File: src/rtl/ieee754_encoder.sv
// Packs sign/exp/frac+GRS into IEEE-754 single or half (bits [15:0]) with round-nearest-even; IEEE754_FTZ_EN enables flush-to-zero.
// Latency special 1 / normal 2 / half subnormal 2+n cycles; result held in DONE until out_ready, in_ready only in IDLE.
module ieee754_encoder #(
  parameter int SHIFT_CAP = 12
) (
  input  logic        clk,
  input  logic        rst_n,
  input  logic        in_valid,
  output logic        in_ready,
  input  logic        mode_fp,
  input  logic        sign,
  input  logic [7:0]  exp,
  input  logic [22:0] frac,
  input  logic [2:0]  grs,
  input  logic        is_nan,
  input  logic        is_inf,
  input  logic        is_zero,
  output logic        out_valid,
  input  logic        out_ready,
  output logic [31:0] fp_out,
  output logic        overflow,
  output logic        underflow,
  output logic        inexact
);

  localparam int CW = $clog2(SHIFT_CAP + 1);

  typedef enum logic [1:0] {IDLE, ALIGN, ROUND, DONE} state_t;

  typedef struct packed {
    logic        mode;
    logic        sign;
    logic        ovf;
    logic        flush;
    logic [7:0]  exp;
    logic        hid;
    logic [22:0] mant;
    logic        g;
    logic        r;
    logic        s;
  } op_t;

  state_t        state_q, state_d;
  op_t           op_q, op_d;
  logic [CW-1:0] cnt_q, cnt_d;
  logic [31:0]   fp_out_q, fp_out_d;
  logic          overflow_q, overflow_d;
  logic          underflow_q, underflow_d;
  logic          inexact_q, inexact_d;
  logic          out_valid_q, out_valid_d;
  logic          in_ready_q, in_ready_d;

  logic signed [9:0] e_h, sh_amt;
  logic [CW-1:0]     n_load;
  logic              accept, special, inc, inx_r;
  logic [23:0]       sum_s;
  logic [8:0]        exp_s;
  logic [10:0]       sum_h;
  logic [5:0]        exp_h;
  logic [31:0]       special_pat;

  assign e_h    = $signed({2'b00, exp}) - 10'sd112;
  assign sh_amt = 10'sd1 - e_h;
  assign n_load = (sh_amt > $signed(10'(SHIFT_CAP))) ? CW'(SHIFT_CAP) : sh_amt[CW-1:0];

  assign accept  = in_valid && in_ready_q;
  assign special = is_nan || is_inf || is_zero;

  always_comb begin
    if (is_nan)
      special_pat = mode_fp ? {sign, 8'hFF, 1'b1, 22'b0} : {16'b0, sign, 5'h1F, 1'b1, 9'b0};
    else if (is_inf)
      special_pat = mode_fp ? {sign, 8'hFF, 23'b0} : {16'b0, sign, 5'h1F, 10'b0};
    else
      special_pat = mode_fp ? {sign, 31'b0} : {16'b0, sign, 15'b0};
  end

  // Half operands keep their 10-bit mantissa right-aligned so one lsb/G/R/S rule serves both formats.
  assign inc   = op_q.g && (op_q.r || op_q.s || op_q.mant[0]);
  assign inx_r = op_q.g || op_q.r || op_q.s;
  assign sum_s = {1'b0, op_q.mant} + {23'b0, inc};
  assign exp_s = {1'b0, op_q.exp} + {8'b0, sum_s[23]};
  assign sum_h = {1'b0, op_q.mant[9:0]} + {10'b0, inc};
  assign exp_h = {1'b0, op_q.exp[4:0]} + {5'b0, sum_h[10]};

  always_comb begin
    state_d     = state_q;
    op_d        = op_q;
    cnt_d       = cnt_q;
    fp_out_d    = fp_out_q;
    overflow_d  = overflow_q;
    underflow_d = underflow_q;
    inexact_d   = inexact_q;
    out_valid_d = out_valid_q;
    case (state_q)
      IDLE: begin
        if (accept) begin
          op_d      = '0;
          op_d.mode = mode_fp;
          op_d.sign = sign;
          op_d.hid  = (exp != 8'd0);
          cnt_d     = n_load;
          if (special) begin
            fp_out_d    = special_pat;
            overflow_d  = 1'b0;
            underflow_d = 1'b0;
            inexact_d   = 1'b0;
            out_valid_d = 1'b1;
            state_d     = DONE;
          end else if (mode_fp) begin
            op_d.exp                      = exp;
            op_d.mant                     = frac;
            {op_d.g, op_d.r, op_d.s}      = grs;
            op_d.ovf                      = (exp == 8'hFF);
`ifdef IEEE754_FTZ_EN
            op_d.flush                    = (exp == 8'd0) && (frac != 23'd0);
`endif
            state_d                       = ROUND;
          end else begin
            op_d.mant = {13'b0, frac[22:13]};
            op_d.g    = frac[12];
            op_d.r    = frac[11];
            op_d.s    = |frac[10:0] || |grs;
            if (e_h >= 10'sd31) begin
              op_d.ovf = 1'b1;
              state_d  = ROUND;
            end else if (e_h <= 10'sd0) begin
`ifdef IEEE754_FTZ_EN
              op_d.flush = 1'b1;
              state_d    = ROUND;
`else
              state_d    = ALIGN;
`endif
            end else begin
              op_d.exp = e_h[7:0];
              state_d  = ROUND;
            end
          end
        end
      end
      ALIGN: begin
        op_d.hid       = 1'b0;
        op_d.mant[9:0] = {op_q.hid, op_q.mant[9:1]};
        op_d.g         = op_q.mant[0];
        op_d.r         = op_q.g;
        op_d.s         = op_q.s || op_q.r;
        cnt_d          = cnt_q - 1'b1;
        if (cnt_q <= CW'(1))
          state_d = ROUND;
      end
      ROUND: begin
        state_d     = DONE;
        out_valid_d = 1'b1;
        overflow_d  = 1'b0;
        inexact_d   = inx_r;
        underflow_d = inx_r && (op_q.exp == 8'd0);
        if (op_q.flush) begin
          fp_out_d    = op_q.mode ? {op_q.sign, 31'b0} : {16'b0, op_q.sign, 15'b0};
          underflow_d = 1'b1;
          inexact_d   = 1'b1;
        end else if (op_q.mode) begin
          fp_out_d = {op_q.sign, exp_s[7:0], sum_s[22:0]};
          if (op_q.ovf || exp_s >= 9'd255) begin
            fp_out_d    = {op_q.sign, 8'hFF, 23'b0};
            overflow_d  = 1'b1;
            underflow_d = 1'b0;
            inexact_d   = 1'b1;
          end
        end else begin
          fp_out_d = {16'b0, op_q.sign, exp_h[4:0], sum_h[9:0]};
          if (op_q.ovf || exp_h >= 6'd31) begin
            fp_out_d    = {16'b0, op_q.sign, 5'h1F, 10'b0};
            overflow_d  = 1'b1;
            underflow_d = 1'b0;
            inexact_d   = 1'b1;
          end
        end
      end
      DONE: begin
        if (out_ready) begin
          state_d     = IDLE;
          out_valid_d = 1'b0;
        end
      end
      default: state_d = IDLE;
    endcase
    in_ready_d = (state_d == IDLE);
  end

  always_ff @(posedge clk) begin
    if (!rst_n) begin
      state_q     <= IDLE;
      op_q        <= '0;
      cnt_q       <= '0;
      fp_out_q    <= '0;
      overflow_q  <= 1'b0;
      underflow_q <= 1'b0;
      inexact_q   <= 1'b0;
      out_valid_q <= 1'b0;
      in_ready_q  <= 1'b1;
    end else begin
      state_q     <= state_d;
      op_q        <= op_d;
      cnt_q       <= cnt_d;
      fp_out_q    <= fp_out_d;
      overflow_q  <= overflow_d;
      underflow_q <= underflow_d;
      inexact_q   <= inexact_d;
      out_valid_q <= out_valid_d;
      in_ready_q  <= in_ready_d;
    end
  end

  assign in_ready  = in_ready_q;
  assign out_valid = out_valid_q;
  assign fp_out    = fp_out_q;
  assign overflow  = overflow_q;
  assign underflow = underflow_q;
  assign inexact   = inexact_q;

endmodule
File: config.mk
export PLATFORM = ihp-sg13g2
export DESIGN_NAME = ieee754_encoder
export DESIGN_NICKNAME = d
export VERILOG_FILES = /design/src/rtl/ieee754_encoder.sv
export SDC_FILE = /design/constraint.sdc
export NUM_CORES = 1
export LEC_CHECK = 0
export BUFFER_PORTS_ARGS = -buffer_cell sg13g2_buf_2
export CORE_UTILIZATION = 63
export CTS_CLUSTER_DIAMETER = 100
export DETAILED_ROUTE_END_ITERATION = 12
export PLACE_DENSITY = 0.88
export SYNTH_ARGS = -nofsm -noshare
export SYNTH_HDL_FRONTEND = slang
export SYNTH_SLANG_ARGS = --single-unit
File: constraint.sdc
create_clock -name clk -period 4.2 [get_ports clk]
set_input_delay 0.63 -clock clk [delete_from_list [all_inputs] [get_ports clk]]
set_output_delay 0.63 -clock clk [all_outputs]
set_load 0.005 [all_outputs]
# Yosys cells after proc, flatten, opt, wreduce, memory -nomap -nowiden

Index checks and enable logic that the tools add are counted.

Magnitude comparators: 6
Reduce and logical (&&, ||, !) cells: 25
Add/sub/neg operators: 7
Mux-type cells: 52
Eq/ne operators: 7

Operator list:

| kind                                                                                | number |
|---|---|
| 32-bit 2-to-1 mux                                                                   | 8 |
| 32-bit one-hot mux with 2 select lines                                              | 1 |
| 26-bit 2-to-1 mux                                                                   | 2 |
| 8-bit 2-to-1 mux                                                                    | 4 |
| 31-bit 2-to-1 mux                                                                   | 1 |
| 27-bit 2-to-1 mux                                                                   | 1 |
| 13-bit one-hot mux with 2 select lines                                              | 1 |
| 23-bit by 1-bit adder with 24-bit output                                            | 1 |
| 1-bit 2-to-1 mux                                                                    | 17 |
| 15-bit 2-to-1 mux                                                                   | 1 |
| 2-bit 2-to-1 mux                                                                    | 7 |
| 10-bit by 1-bit adder with 11-bit output                                            | 1 |
| 11-bit OR reduction                                                                 | 1 |
| 10-bit by 5-bit > comparator with 1-bit output, second input constant               | 1 |
| 2-bit by 9-bit subtractor with 10-bit output, first input constant                  | 1 |
| 8-bit by 1-bit adder with 9-bit output                                              | 1 |
| 9-bit by 6-bit greater-or-equal comparator with 1-bit output, second input constant | 1 |
| 9-bit by 8-bit greater-or-equal comparator with 1-bit output, second input constant | 1 |
| 9-bit by 1-bit less-or-equal comparator with 1-bit output, second input constant    | 1 |
| 1-bit logical OR                                                                    | 9 |
| 8-bit by 7-bit subtractor with 9-bit output, second input constant                  | 1 |
| 8-bit == test, second input constant                                                | 1 |
| 8-bit logical NOT                                                                   | 1 |
| 4-bit 2-to-1 mux                                                                    | 2 |
| other kinds (20)                                                                    | 31 |

Logic and storage cells: 115
Flip-flop bits (word level): 81

# Longest topological paths before layout

Gate-level depths: netlist of the first run.

Word-level depth: 10
Mapped depth: 9
Mapped depth without buffers: 6

# Least setup slack after synthesis of the first run

OpenSTA, ideal clock, no wires.

Kind: input to register
Start point: input port is_zero
End point: register fp_out_q[21] (netlist: fp_out[21])
Path slack: 2.563 ns
Library setup time: 0.127 ns
Path buffers: 3
Stages: 8
Arrival: 1.510 ns
Path through: or3_1 a21oi_1 or2_1 buf_1 buf_1 buf_1 nand3_1 o21ai_1

Longest elaborated chain between the ends: 3

RTL lines:

| item                                 | RTL line | RTL |
|---|---|---|
| from (decl)                          | 17       | `input logic is_zero,` |
| 1-bit logical OR                     | 67       | `assign special = is_nan \|\| is_inf \|\| is_zero;` |
| 2-bit != test (no source line)       | n/a      |  |
| 3-bit AND reduction (no source line) | n/a      |  |
| to (signal assigned)                 | 205      | `fp_out_q <= fp_out_d;` |
| to (decl)                            | 46       | `logic [31:0] fp_out_q, fp_out_d;` |

Every way passes these cells.
A chain may end at the register's enable or synchronous reset.

# Worst setup path after layout of the first run

Start point: register op_q[13] (netlist bit)
End point: register fp_out_q[22] (netlist: fp_out[22])

Longest elaborated chain between the ends: 7

RTL lines:

| item                                                         | RTL line | RTL |
|---|---|---|
| from (decl)                                                  | 44       | `op_t op_q, op_d;` |
| from (signal assigned)                                       | 203      | `op_q <= op_d;` |
| 23-bit by 1-bit adder with 24-bit output *                   | 81       | `assign sum_s = {1'b0, op_q.mant} + {23'b0, inc};` |
| 8-bit by 1-bit adder with 9-bit output                       | 82       | `assign exp_s = {1'b0, op_q.exp} + {8'b0, sum_s[23]};` |
| 9-bit by 8-bit greater-or-equal comparator with 1-bit output | 163      | `if (op_q.ovf \|\| exp_s >= 9'd255) begin` |
| 1-bit logical OR                                             | 163      |  |
| 31-bit 2-to-1 mux *                                          | 163      |  |
| 32-bit 2-to-1 mux *                                          | 161      | `end else if (op_q.mode) begin` |
| 32-bit one-hot mux with 2 select lines *                     | 95       | `case (state_q)` |

Every way passes the cells marked *; elsewhere a longest branch is shown, timed or not.

==> results by stage, run 1 <==
Routing:
- Dividing the detail-routed wire length by the instance count gives 26.4 um.
- After detailed routing, the number of remaining DRC violations is 0.
- Dividing the detail-routed via count by the number of cells gives 6.35.
- The number of optimization iterations in the first detailed-route pass is 4.
- The count of nets left with antenna violations once routing finished came out at 0.
- The aggregate routed wire length is 20,200 um.
- After the first detailed-routing iteration, the DRC count stood at 374.
- The count of vias placed by the detailed router is 4,860.

Worst setup path:
- The worst setup path category is reg2reg.
- At the worst endpoint, the required time is 4420 ps.
- The worst reg2reg path startpoint is op_q[13].
- Along the worst path, the maximum fanout reaches 8.
- The kind of launch point of the worst setup path is a flop.
- STA classifies the critical path endpoint as a flop.
- The logic depth of the worst register-to-register path is 6.
- In this run the register-to-register setup slack is 2330 ps.
- Data on the critical path arrives at its endpoint at 2080 ps.
- The worst flop-to-flop path endpoint is fp_out[22].

CTS:
- The clock tree synthesis step divided the H-tree into 4 levels.
- The longest clock path from root to sink contains 2 buffers.
- Counting the buffers created by CTS gives 17.
- The clock latency of the later-clocked register in the worst-skew pair is 340 ps.
- The number of gates resized after cts is 0.
- The CTS tree is done.
- The clock slew seen by the registers of the worst setup and hold paths is 30 ps.
- The setup fix buffers added after clock tree synthesis is 0.
- The clock net sink count is 81.
- The cell chosen for the clock root is buf_4.
- In this run, post-CTS hold repair placed 0 buffers.

STA:
- For the pin with the worst max-slew slack, the measured transition is 416 ps.
- The number of pins exceeding their max-slew limit in the final report is 0.
- Setup repair after global routing left no endpoint under its margin.
- After layout, the minimum clock period comes to 1870 ps.
- The worst slew slack as a fraction of its limit is 83.4%.
- Setup violations remaining at the end of the flow were counted as 0.
- The share of the clock period used by the worst path is 44.4%.
- Static timing analysis puts the maximum clock frequency at 0.536 GHz.
- The final count of hold timing violations is 0.
- The clock arrives with 10.8 ps of skew.
- The max-fanout violation count is 1.
- The post-layout worst setup margin is 2330 ps.
- The total negative setup slack is 0 ps.

GRT:
- The via count of the first global-routing pass was 4,773.
- Global routing used 31.1% of the available Metal2 tracks.
- The initial antenna violation count is 0.
- The global-route wire length before repair is 31,800 um.
- In this run the most used layer during global routing was Metal2.
- The Metal3 track demand over resource in global routing is 17.1%.
- The overall routing resource usage is 11.8%.
- The pin count of the biggest net entering global routing is 17.
- Global routing used 0.691% of the available Metal4 tracks.
- The total overflow left after global routing is 0.

Min path:
- The class of the tightest hold or removal check is reg2reg.
- The worst hold path endpoint is fp_out[5].
- The origin of the worst min-delay path is fp_out[5].
- The instance count along the most critical hold path is 2.

Floorplan:
- For this configuration, the core starts out at a cell density of 64.5%.
- The area of the die is 23,900 sq um.
- Measured along the y axis, the die boundary spans 154 um.
- The core region is 13,900 sq um.
- The floorplan row count is 31.
- The die is 154 um wide.
- The I/O pin total is 80.
- The count of inserted tapcells is 0.

Yosys:
- Synthesis instantiated 33 different standard cells from the library.
- For this run, the leading register cell type out of synthesis is dfrbpq_1.
- The cell count after synthesis came out at 594.
- Counting flops and latches in the post-synthesis netlist gives 81.
- Of the synthesized area, sequential elements account for 44.1%.
- The cell accounting for the most synthesized area is dfrbpq_1.
- For this run, the number of Yosys warnings is 1.
- The mapped cell area is 8990 sq um.
- A synthesized cell averages 15.1 sq um.
- Yosys attributes the largest share of cell area to dfrbpq_1, o21ai_1, nand2_1.
- The proportion of netlist area held by the largest area contributor is 44.1%.

Power and ir drop:
- In this run switching power makes up 25.6% of total power.
- The share of total power dissipated in sequential elements is 55.8%.
- The power density normalized to cell area is 214 nW/um^2.
- The clock network fraction of total power is 23.0%.
- For this design the static power due to leakage is 0.267 uW.
- In this run the power spent charging and discharging nets is 574 uW.
- Cell internal power was estimated by the tool at 1670 uW.
- In this run, the combinational gates consume 21.3% of the power.
- IR analysis of the VDD net gives a maximum drop of 5.12 mV.

Run status:
- The checks that failed: max-fanout violations.
- The flow ran to the end, but the final reports show violations.

Placement:
- At the end of routability-driven placement, the weighted congestion stood at 0.566.
- The number of buffers inserted by port buffering is 79.
- The detailed placement HPWL is 15,900 um.
- The worst setup timing slack at the placement stage is 2270 ps.

Flow run:
- The tool flagged a number of max-cap violations equal to 0.

Final layout:
- Cells with a size suffix above 1 make up 13.2% of the layout.
- Compared with the post-synthesis result, the final layout area differs by 16.5%.
- The repair_antennas step left the layout with diodes totalling 0.
- At the end of the flow, the number of nets in the layout was 795.
cell families after synthesis:
kind of cell / synth area share, %
buf+inv: 7.42
flops: 44.1
compound gates: 16.8
simple gates: 23.2
xor+xnor: 5.17
other cells: 0.0807
mux: 3.23
how the worst max path moves through the flow:
stage,from,endpoint,slack [ps]
6_report,op_q[13],fp_out[22],2330
3_3_place_gp,in_valid,op_q[36],2370
5_1_grt,op_q[13],fp_out[22],2240
4_1_cts,op_q[13],fp_out[22],2360
3_5_place_dp,is_nan,fp_out[30],2270
2_1_floorplan,is_zero,fp_out[21],2560
sequential cells by signal (all words and copies together), names as in the netlist:
register,flops
overflow,1
out_valid,1
fp_out,32
inexact,1
state_q,2
underflow,1
op_q,38
in_ready,1
cnt_q,4
cell type report:
cell class              instances  area (sq um)
flip-flops and latches         81          3970
tie cells                      81           588
fillers                       650          3470
inverters                      16          87.1
repair buffers                120          1010
multi-input cells             435          4350
clock buffers                  17           392
clock inverters                15          81.6
worst max-delay path, cell delays in order (launching register included):
cell and delay [ps]:
dfrbpq_1 250, nand4_1 290, nor4_1 430, a21oi_1 140
o21ai_1 360, or2_1 190, o21ai_1 70
power by group through the flow:
stage	clock network, uW	logic (uW)	registers (uW)
after floorplan	0	313	1240
after global placement	0	446	1260
after detailed placement	0	466	1260
after CTS	519	470	1250
after global routing	554	531	1260
final	515	477	1250
layout by cell type (no fill, tap or decap):
cell type / n
nor3_1: 15
inv_1: 31
and2_1: 18
a21oi_1: 44
buf_4: 1
a221oi_1: 8
buf_1: 41
o21ai_1: 53
xor2_1: 12
nand2b_1: 10
nor2_1: 57
a21o_1: 8
nand2_1: 57
or2_1: 8
a21oi_2: 2
nand3_1: 20
mux2_1: 16
and4_1: 5
nand4_1: 15
buf_8: 16
nor4_1: 12
xnor2_1: 20
a22oi_1: 35
nand3b_1: 1
nor4_2: 2
nor2b_1: 7
or3_1: 3
or4_1: 3
dfrbpq_1: 81
nor2_2: 1
tiehi: 81
buf_2: 79
and3_1: 3
layer usage:
metal / vias up / routed length, um
Metal1: 2382 / -
Metal5: - / 30
Metal4: 7 / 1310
Metal3: 246 / 8470
Metal2: 2225 / 10400
cell usage after synthesis, types with 5 or more instances:
master	count
xor2_1	12
nand2_1	57
xnor2_1	20
and4_1	5
nor4_1	12
a22oi_1	35
a21o_1	8
a21oi_1	44
buf_2	7
a221oi_1	8
nand4_1	15
nor2_1	57
nand2b_1	10
o21ai_1	53
buf_8	5
nand3_1	20
inv_1	16
nor3_1	15
buf_4	6
or2_1	8
dfrbpq_1	81
mux2_1	16
and2_1	18
buf_1	43
nor2b_1	7
metrics by stage:
stage          hold slack [ps]  utilization, %  std cells  cell area [sq um]  total power (uW)
3_5_place_dp               278            71.7        733              10000              1730
2_1_floorplan              270               -        674               9570              1550
3_3_place_gp               273            71.7        733              10000              1700
6_report                   290            75.1        765              10500              2250
4_1_cts                    288            75.1        765              10500              2240
5_1_grt                    310            75.1        765              10500              2350
No activity file was read; power rests on OpenSTA's default activity.
==> run 2, diff against run 1 <==
- ABC_AREA: unset -> 1
- CORE_UTILIZATION: 63 -> 52
- PLACE_DENSITY: 0.88 -> 0.78
- clock period: 4.2 -> 1.6 ns (I/O delays scaled with it)
==> run 2 against run 1 <==
  * The flow finishes with violations (max-fanout violations, negative setup slack)
  * Total power grew to 2.8 times the previous value
  * First-iteration DRC count increased by 31%
  * Count of clock-buffer cells in the layout stayed put
  * Synthesized cell count up 2.2%
==> results by stage, run 2 <==
Run status:
- The checks that failed: max-fanout violations, negative setup slack.
- The run finished, with violations left.

Routing:
- The via-per-instance ratio is 5.76 (-9.3%).
- The count of vias placed by the detailed router is 5,326 (+9.6%).
- The remaining routing DRC violations came to 0 (unchanged).
- The initial detailed-routing violation count was 489 (+31%).
- The number of optimization iterations in the first detailed-route pass is 5 (+1).
- The aggregate routed wire length is 20,800 um (+3.2%).
- The remaining number of nets flagged by the antenna check after routing is 0 (unchanged).
- The wire length per cell was 22.5 um (-15%).

Worst setup path:
- In this run the critical register-to-register path is launched from op_q[2].
- The endpoint kind of the worst setup timing path is a flop.
- The highest net fanout along the worst path is 8 (unchanged).
- The endpoint identified for the worst register-to-register timing path is fp_out[5].
- The startpoint of the worst setup timing path is op_q[2].
- The register-to-register setup slack came to -720 ps (-3050 ps).
- The logic depth of the worst register-to-register path is 18 (+12).
- The arrival time at the worst endpoint is 2530 ps (+450 ps).
- STA classifies the critical path startpoint as a flop.
- The required time at the endpoint of the critical path is 1810 ps (-2610 ps).
- The worst setup path category is reg2reg.

Yosys:
- The most frequent cell after synthesis is nor2_1.
- The number of register bits inferred by synthesis is 81 (unchanged).
- The xor-xnor portion of the synthesized cell area is 3.23% (-1.9 points).
- The largest total area in the synthesized netlist belongs to dfrbpq_1.
- After synthesis, the most frequently instantiated cells are nor2_1, dfrbpq_1, nand2_1, a21oi_1, inv_1.
- The gate count of the mapped netlist is 607 (+2.2%).
- The total number of yosys warnings is 1 (unchanged).
- The part of the Yosys area used for sequential elements is 46.4% (+2.3 points).
- The complex-gate fraction of the synthesized area came to 18.2% (+1.5 points).
- In the post-synthesis netlist, the biggest area contributors are dfrbpq_1, a21oi_1, nor2_1.
- The mean instance size in the synthesized netlist is 14.1 sq um (-7.0%).
- The count of distinct cell types in the synthesized netlist came to 28 (-15%).
- The mapped cell area came to 8550 sq um (-4.9%).
- The predominant post-synthesis flop cell is dfrbpq_1.
- The area share of and/or/nand/nor cells after synthesis is 25.5% (+2.3 points).
- By area, the combinational part of the netlist is dominated by simple AND/OR/NAND/NOR gates.
- The proportion of netlist area held by the largest area contributor was 46.4% (+2.3 points).
- The multiplexer share of the synthesized area is 0% (-3.2 points).

Floorplan:
- The floorplan row count is 33 (+6.5%).
- The count of inserted tapcells is 0 (unchanged).
- The die boundary width is 163 um (+5.7%).
- The initial core utilization was 53.7% (-11 points).
- The I/O pin total is 80 (unchanged).
- The placeable core region is 15,900 sq um (+14%).
- The area of the die is 26,600 sq um (+12%).
- The die span in y is 163 um (+5.7%).

GRT:
- The via count of the first global-routing pass came to 5,298 (+11%).
- The global-route congestion overflow total was 0 (unchanged).
- The global-route wire length before repair is 32,900 um (+3.6%).
- The pin count of the biggest net entering global routing is 17 (unchanged).
- The initial antenna violation count is 0 (unchanged).
- The overall routing resource usage was 10.8% (-0.96 points).

Placement:
- The detailed placement HPWL is 16,300 um (+2.7%).
- The number of buffers inserted by port buffering is 79 (unchanged).
- The weighted congestion at the end of routability-driven global placement is 0.586 (+3.6%).
- The post-place instance area is 10,600 sq um (+5.5%).

Power and ir drop:
- The maximum ir drop on the vdd rail is 10.3 mV (+100%).
- The power density normalized to cell area is 542 nW/um^2 (+150%).
- The leakage power summed over all cells is 0.333 uW (+25%).
- The total design power is 6220 uW (+180%).

Min path:
- The class of the tightest hold or removal check is in2reg.
- The origin of the worst min-delay path is sign.
- The instance count along the most critical hold path was 3 (+1).
- The worst hold path endpoint is op_q[37].

STA:
- The worst setup skew after layout is 8.24 ps (-2.61 ps).
- The transition time at the pin with the least slew margin came to 274 ps (-142 ps).
- The post-layout worst setup margin is -719 ps (-3050 ps).
- The number of pins exceeding their max-slew limit in the final report is 0 (unchanged).
- The fmax was 0.431 GHz (-20%).
- Setup repair after global routing could not meet its margin everywhere.
- The max-fanout violation count is 1 (unchanged).
- The share of the clock period used by the worst path is 145% (+100 points).
- The post-route worst hold slack came to 99.1 ps (-191 ps).
- The final count of hold timing violations is 0 (unchanged).
- The setup-violating endpoint count in the final report is 34 (+34).
- The total negative setup slack was -22,250 ps (-22,250 ps).
- The worst slew slack as a fraction of its limit was 89.1% (+5.7 points).
- The minimum clock period is 2320 ps (+452 ps).

CTS:
- The cell sitting at the root of the clock tree is a buf_4.
- The clock slew seen by the registers of the worst setup and hold paths came to 40 ps (about the same).
- The clock net sink count is 81 (unchanged).
- The H-tree depth is 4 (unchanged).
- The maximum clock insertion buffer count is 2 (unchanged).
- The total clock buffers created by CTS is 17 (unchanged).
- The clock latency of the later-clocked register in the worst-skew pair came to 340 ps (about the same).
- TritonCTS built the clock tree.

Final layout:
- The leading cell type in the layout, fill and taps excluded is buf_1.
- The growth of design area from synthesis to finish is 34.2%.
- The net count of the finished layout is 954 (+20%).
- In the layout the commonest cells are buf_1, buf_2, tiehi, nor2_1, dfrbpq_1.
- The fraction of final layout cells sized beyond drive strength 1 is 17.6% (+4.4 points).
- The number of inserted diodes was 0 (unchanged).
- The register containing the most flip-flops in the final layout is op_q.
- The number of flip-flops in the largest register was 38 (unchanged).
- The post-layout instance area came to 11,500 sq um (+9.4%).
- The fraction of the core area covered by cells at the end of the flow was 72.0% (-3.1 points).

Flow run:
- The number of max-cap violations is 0 (unchanged).
-- run 2: repair_timing --
item / in CTS / in global routing
pin swaps: 5 / 8
setup buffers: 28 / 14
gates resized for setup: 24 / 16
endpoints found under the setup margin: 34 / 34
hold buffers: 0 / 0
-- run 2: power by group --
part / internal [uW] / total [uW] / switching (uW)
Combinational: 555 / 1540 / 987
Clock: 783 / 1370 / 586
Sequential: 3170 / 3310 / 141
Total: 4510 / 6220 / 1710
-- run 2: logic make-up (layout without fill, tap and decap cells) --
logic type | Yosys count | in the layout
and+or+nand+nor | 263 | 263
AOI/OAI and AO/OA | 157 | 157
buffers and inverters | 86 | 323
DFF | 81 | 81
xor gates and xnor gates | 19 | 19
other | 1 | 81
-- run 2: metrics by stage --
stage | worst slack (ps) | cells
2_1_floorplan | -731 | 687
3_3_place_gp | -536 | 855
3_5_place_dp | -692 | 855
4_1_cts | -693 | 914
5_1_grt | -863 | 924
6_report | -719 | 924
-- run 2: worst max path at each step --
stage,to,slack [ps],cells past startpoint
after floorplan,fp_out[10],-730,17
after global placement,fp_out[29],-540,15
after detailed placement,fp_out[27],-690,20
after CTS,fp_out[8],-690,18
after global routing,fp_out[21],-860,18
final,fp_out[5],-720,18
-- run 2: final cells by class --
type                            count  area (sq um)
Clock buffer                       17           392
Clock inverter                     15          81.6
Fill cell                         786          4460
Tie cell                           81           588
Sequential cell                    81          3970
Timing Repair Buffer              237          1970
Multi-Input combinational cell    439          4170
Inverter                           54           298
-- run 2: metal layers --
metal | track usage (%) | up-vias | wire length (um)
Metal5 | 0 | - | 14
Metal4 | 0.862 | 4 | 1430
Metal3 | 16.0 | 237 | 8820
Metal2 | 27.8 | 2397 | 10500
Metal1 | - | 2688 | -
-- run 2: worst max-delay path: stages, from the launching register on --
cell,delay [ps]
dfrbpq_2,190
nand2_2,60
nor3_2,80
nand4_1,150
nor3_2,130
nand4_1,190
nor3_2,120
nand4_1,170
nor3_2,140
buf_2,130
nand3_1,110
nand2_2,70
nor2_2,40
nand2_2,30
nand3_1,150
nand2_2,110
buf_8,100
nand3_1,110
a21oi_2,90
==> run 3, diff against run 2 <==
--- a/config.mk
+++ b/config.mk
@@ -8,2 +8,3 @@
 export ABC_AREA = 1
+export ABC_CLOCK_PERIOD_IN_PS = 1600
 export BUFFER_PORTS_ARGS = -buffer_cell sg13g2_buf_2
@@ -11,2 +12,3 @@
 export CTS_CLUSTER_DIAMETER = 100
+export CTS_CLUSTER_SIZE = 6
 export DETAILED_ROUTE_END_ITERATION = 12
==> constraint.sdc (replaced) <==
create_clock -name clk -period 1.6 [get_ports clk]
set_input_delay 0.16 -clock clk [delete_from_list [all_inputs] [get_ports clk]]
set_output_delay 0.16 -clock clk [all_outputs]
set_load 0.005 [all_outputs]
==> run 3 against run 2 <==
  * The run still ends with max-fanout violations, negative setup slack unresolved
  * Design area down 0.95%
  * Critical endpoint is now fp_out[21]
  * Worst hold slack worse by 80 ps
  * Setup slack got worse by 56 ps
  * Flip-flop and latch count stayed put
  * Cell count shrank 1.2%
  * Fmax is 2.3% lower
  * Global-route usage shrank 0.44 points
  * Total power down 0.53%
==> results by stage, run 3 (synthesized netlist as in run 2, its figures left out) <==
Routing:
- The wire length on Metal3 is 8730 um (-1.1%).
- The count of vias placed by the detailed router is 5,220 (-2.0%).
- The wire length per cell is 22.4 um (-0.71%).
- The Metal2 wire length is 10,300 um (-2.6%).
- The via-per-instance ratio was 5.72 (-0.81%).
- The number of optimization iterations in the first detailed-route pass is 4 (-1).
- The aggregate routed wire length is 20,400 um (-1.9%).
- The total Metal4 wirelength after detailed routing came to 1380 um (-3.0%).
- The initial detailed-routing violation count was 522 (+6.7%).
- The remaining routing DRC violations is 0 (unchanged).
- The remaining number of nets flagged by the antenna check after routing was 0 (unchanged).

Final layout:
- The leading cell type in the layout, fill and taps excluded is buf_1.
- The library cells used most frequently in the layout, excluding fill and tap cells, are buf_1, buf_2, tiehi, nor2_1, dfrbpq_1.
- The total of fill cells in the finished design is 778 (-1.0%).
- The sequential cell area is 3970 sq um (about the same).
- The number of inserted diodes is 0 (unchanged).
- The fraction of final layout cells sized beyond drive strength 1 is 16.6% (-0.99 points).
- The net count of the finished layout came to 943 (-1.2%).
- The number of flip-flops in the largest register came to 38 (unchanged).
- The growth of design area from synthesis to finish is 32.9%.
- The combined area of the multi-input logic cells was 4140 sq um (-0.57%).
- Counting flops per register, the top entry is op_q.

STA:
- The share of the clock period used by the worst path is 148% (+3.5 points).
- The post-layout worst setup margin came to -774 ps (-55.5 ps).
- Setup repair after global routing could not meet its margin everywhere.
- The final count of hold timing violations came to 0 (unchanged).
- The max-fanout violation count is 1 (unchanged).
- The number of pins exceeding their max-slew limit in the final report came to 0 (unchanged).
- The transition time at the pin with the least slew margin came to 325 ps (+51.2 ps).
- The worst setup skew after layout is 11.1 ps (+2.85 ps).
- The fmax was 0.421 GHz (-2.3%).
- The minimum clock period is 2370 ps (+55.5 ps).
- The worst slew slack as a fraction of its limit is 87.0% (-2.0 points).
- The setup-violating endpoint count in the final report was 34 (unchanged).
- The total negative setup slack is -25,010 ps (-2770 ps).

CTS:
- The H-tree depth is 4 (unchanged).
- The clock net sink count came to 81 (unchanged).
- The clock slew seen by the registers of the worst setup and hold paths came to 40 ps (about the same).
- The clock latency of the later-clocked register in the worst-skew pair is 340 ps (about the same).
- The maximum clock insertion buffer count is 2 (unchanged).
- The total clock buffers created by CTS is 17 (unchanged).
- TritonCTS built the clock tree.
- The root buffer cell chosen for the clock tree is buf_4.

Worst setup path:
- The required time at the endpoint of the critical path came to 1810 ps (about the same).
- STA classifies the critical path endpoint as a flop.
- The arrival time at the worst endpoint is 2580 ps (+50 ps).
- The worst setup path category is reg2reg.
- The kind of launch point of the worst setup path is a flop.
- The highest net fanout along the worst path was 6 (-2).

GRT:
- The global-route wire length before repair is 31,800 um (-3.3%).
- The initial antenna violation count is 0 (unchanged).
- The via count of the first global-routing pass was 5,137 (-3.0%).
- The overall routing resource usage is 10.4% (-0.44 points).
- The pin count of the biggest net entering global routing is 17 (unchanged).
- The global-route congestion overflow total is 0 (unchanged).

Floorplan:
- The die boundary width is 163 um (unchanged).
- The floorplan row count was 33 (unchanged).
- The area of the die is 26,600 sq um (unchanged).
- The initial core utilization is 53.7% (unchanged).
- The count of inserted tapcells came to 0 (unchanged).
- The placeable core region was 15,900 sq um (unchanged).
- The I/O pin total came to 80 (unchanged).
- The die span in y is 163 um (unchanged).

Placement:
- The detailed placement HPWL is 15,900 um (-2.6%).
- The number of buffers inserted by port buffering is 79 (unchanged).
- The worst setup timing slack at the placement stage is -731 ps (-38.5 ps).
- The weighted congestion at the end of routability-driven global placement is 0.594 (+1.3%).

Run status:
- The flow ran to the end, but the final reports show violations.
- The final reports fail on max-fanout violations, negative setup slack.

Power and ir drop:
- The power density normalized to cell area is 545 nW/um^2 (+0.42%).
- The maximum ir drop on the vdd rail came to 11.0 mV (+7.0%).
- The leakage power summed over all cells was 0.344 uW (+3.2%).

Min path:
- The tightest min-delay check is of the in2reg type.

Flow run:
- The number of max-cap violations is 0 (unchanged).
## run 3: cell type report
class                   count  share of cell area [%]
repair buffers            226                    16.6
tie cells                  81                    5.17
multi-input cells         439                    36.5
clock inverters            15                   0.719
inverters                  54                    2.63
clock buffers              17                    3.45
flip-flops and latches     81                    35.0
## run 3: metrics by stage
step                total power [uW]  hold WS (ps)  utilization [%]  instance area [sq um]  cells
floorplan                       4200           260                -                   9170    687
global placement                4730           293             66.0                  10500    850
detailed placement              4780           295             66.0                  10500    850
CTS                             6170          5.34             70.4                  11200    900
global route                    6490          2.28             71.3                  11400    913
finish                          6190          18.6             71.3                  11400    913
## run 3: final timing paths
kind                            cells past startpoint  slack [ps]  startpoint          to
worst max register to register                     17        -770     op_q[2]  fp_out[21]
worst max-delay path                               17        -770     op_q[2]  fp_out[21]
worst min-delay path                                3          20    frac[13]    op_q[16]
worst min register to register                      2         300   fp_out[1]   fp_out[1]
## run 3: repair_timing
| action | 4_1_cts | 5_1_grt |
|---|---|---|
| setup buffers | 19 | 13 |
| setup endpoints to repair | 34 | 51 |
| pin swaps | 6 | 8 |
| endpoints found under the hold margin | 0 | 1 |
| hold buffers | 0 | 1 |
| gates resized for setup | 21 | 10 |
## run 3: per-layer routing
metal	up-vias	part of all wire, %	global-route usage [%]
Metal1	2671	-	-
Metal4	5	6.8	0.793
Metal5	-	0.17	0
Metal2	2310	50	26.2
Metal3	234	43	15.8
## run 3: power by group
group	switching, uW	internal [uW]
registers	138	3170
clock network	583	782
logic	980	537
total	1700	4490
## run 3: worst max-delay path, stage by stage, from the launching register on
cell      delay [ps]
dfrbpq_2         190
nand2_2           60
nor3_2            90
nand4_1          170
nor3_2           120
nand4_1          130
buf_2            120
nor3_2            80
nand4_1          160
nor3_2           130
nand4_1          180
xnor2_1          170
nand2_2           70
nand3_1          170
nor2b_2          140
buf_8            120
nand2b_1          70
a21oi_2           60
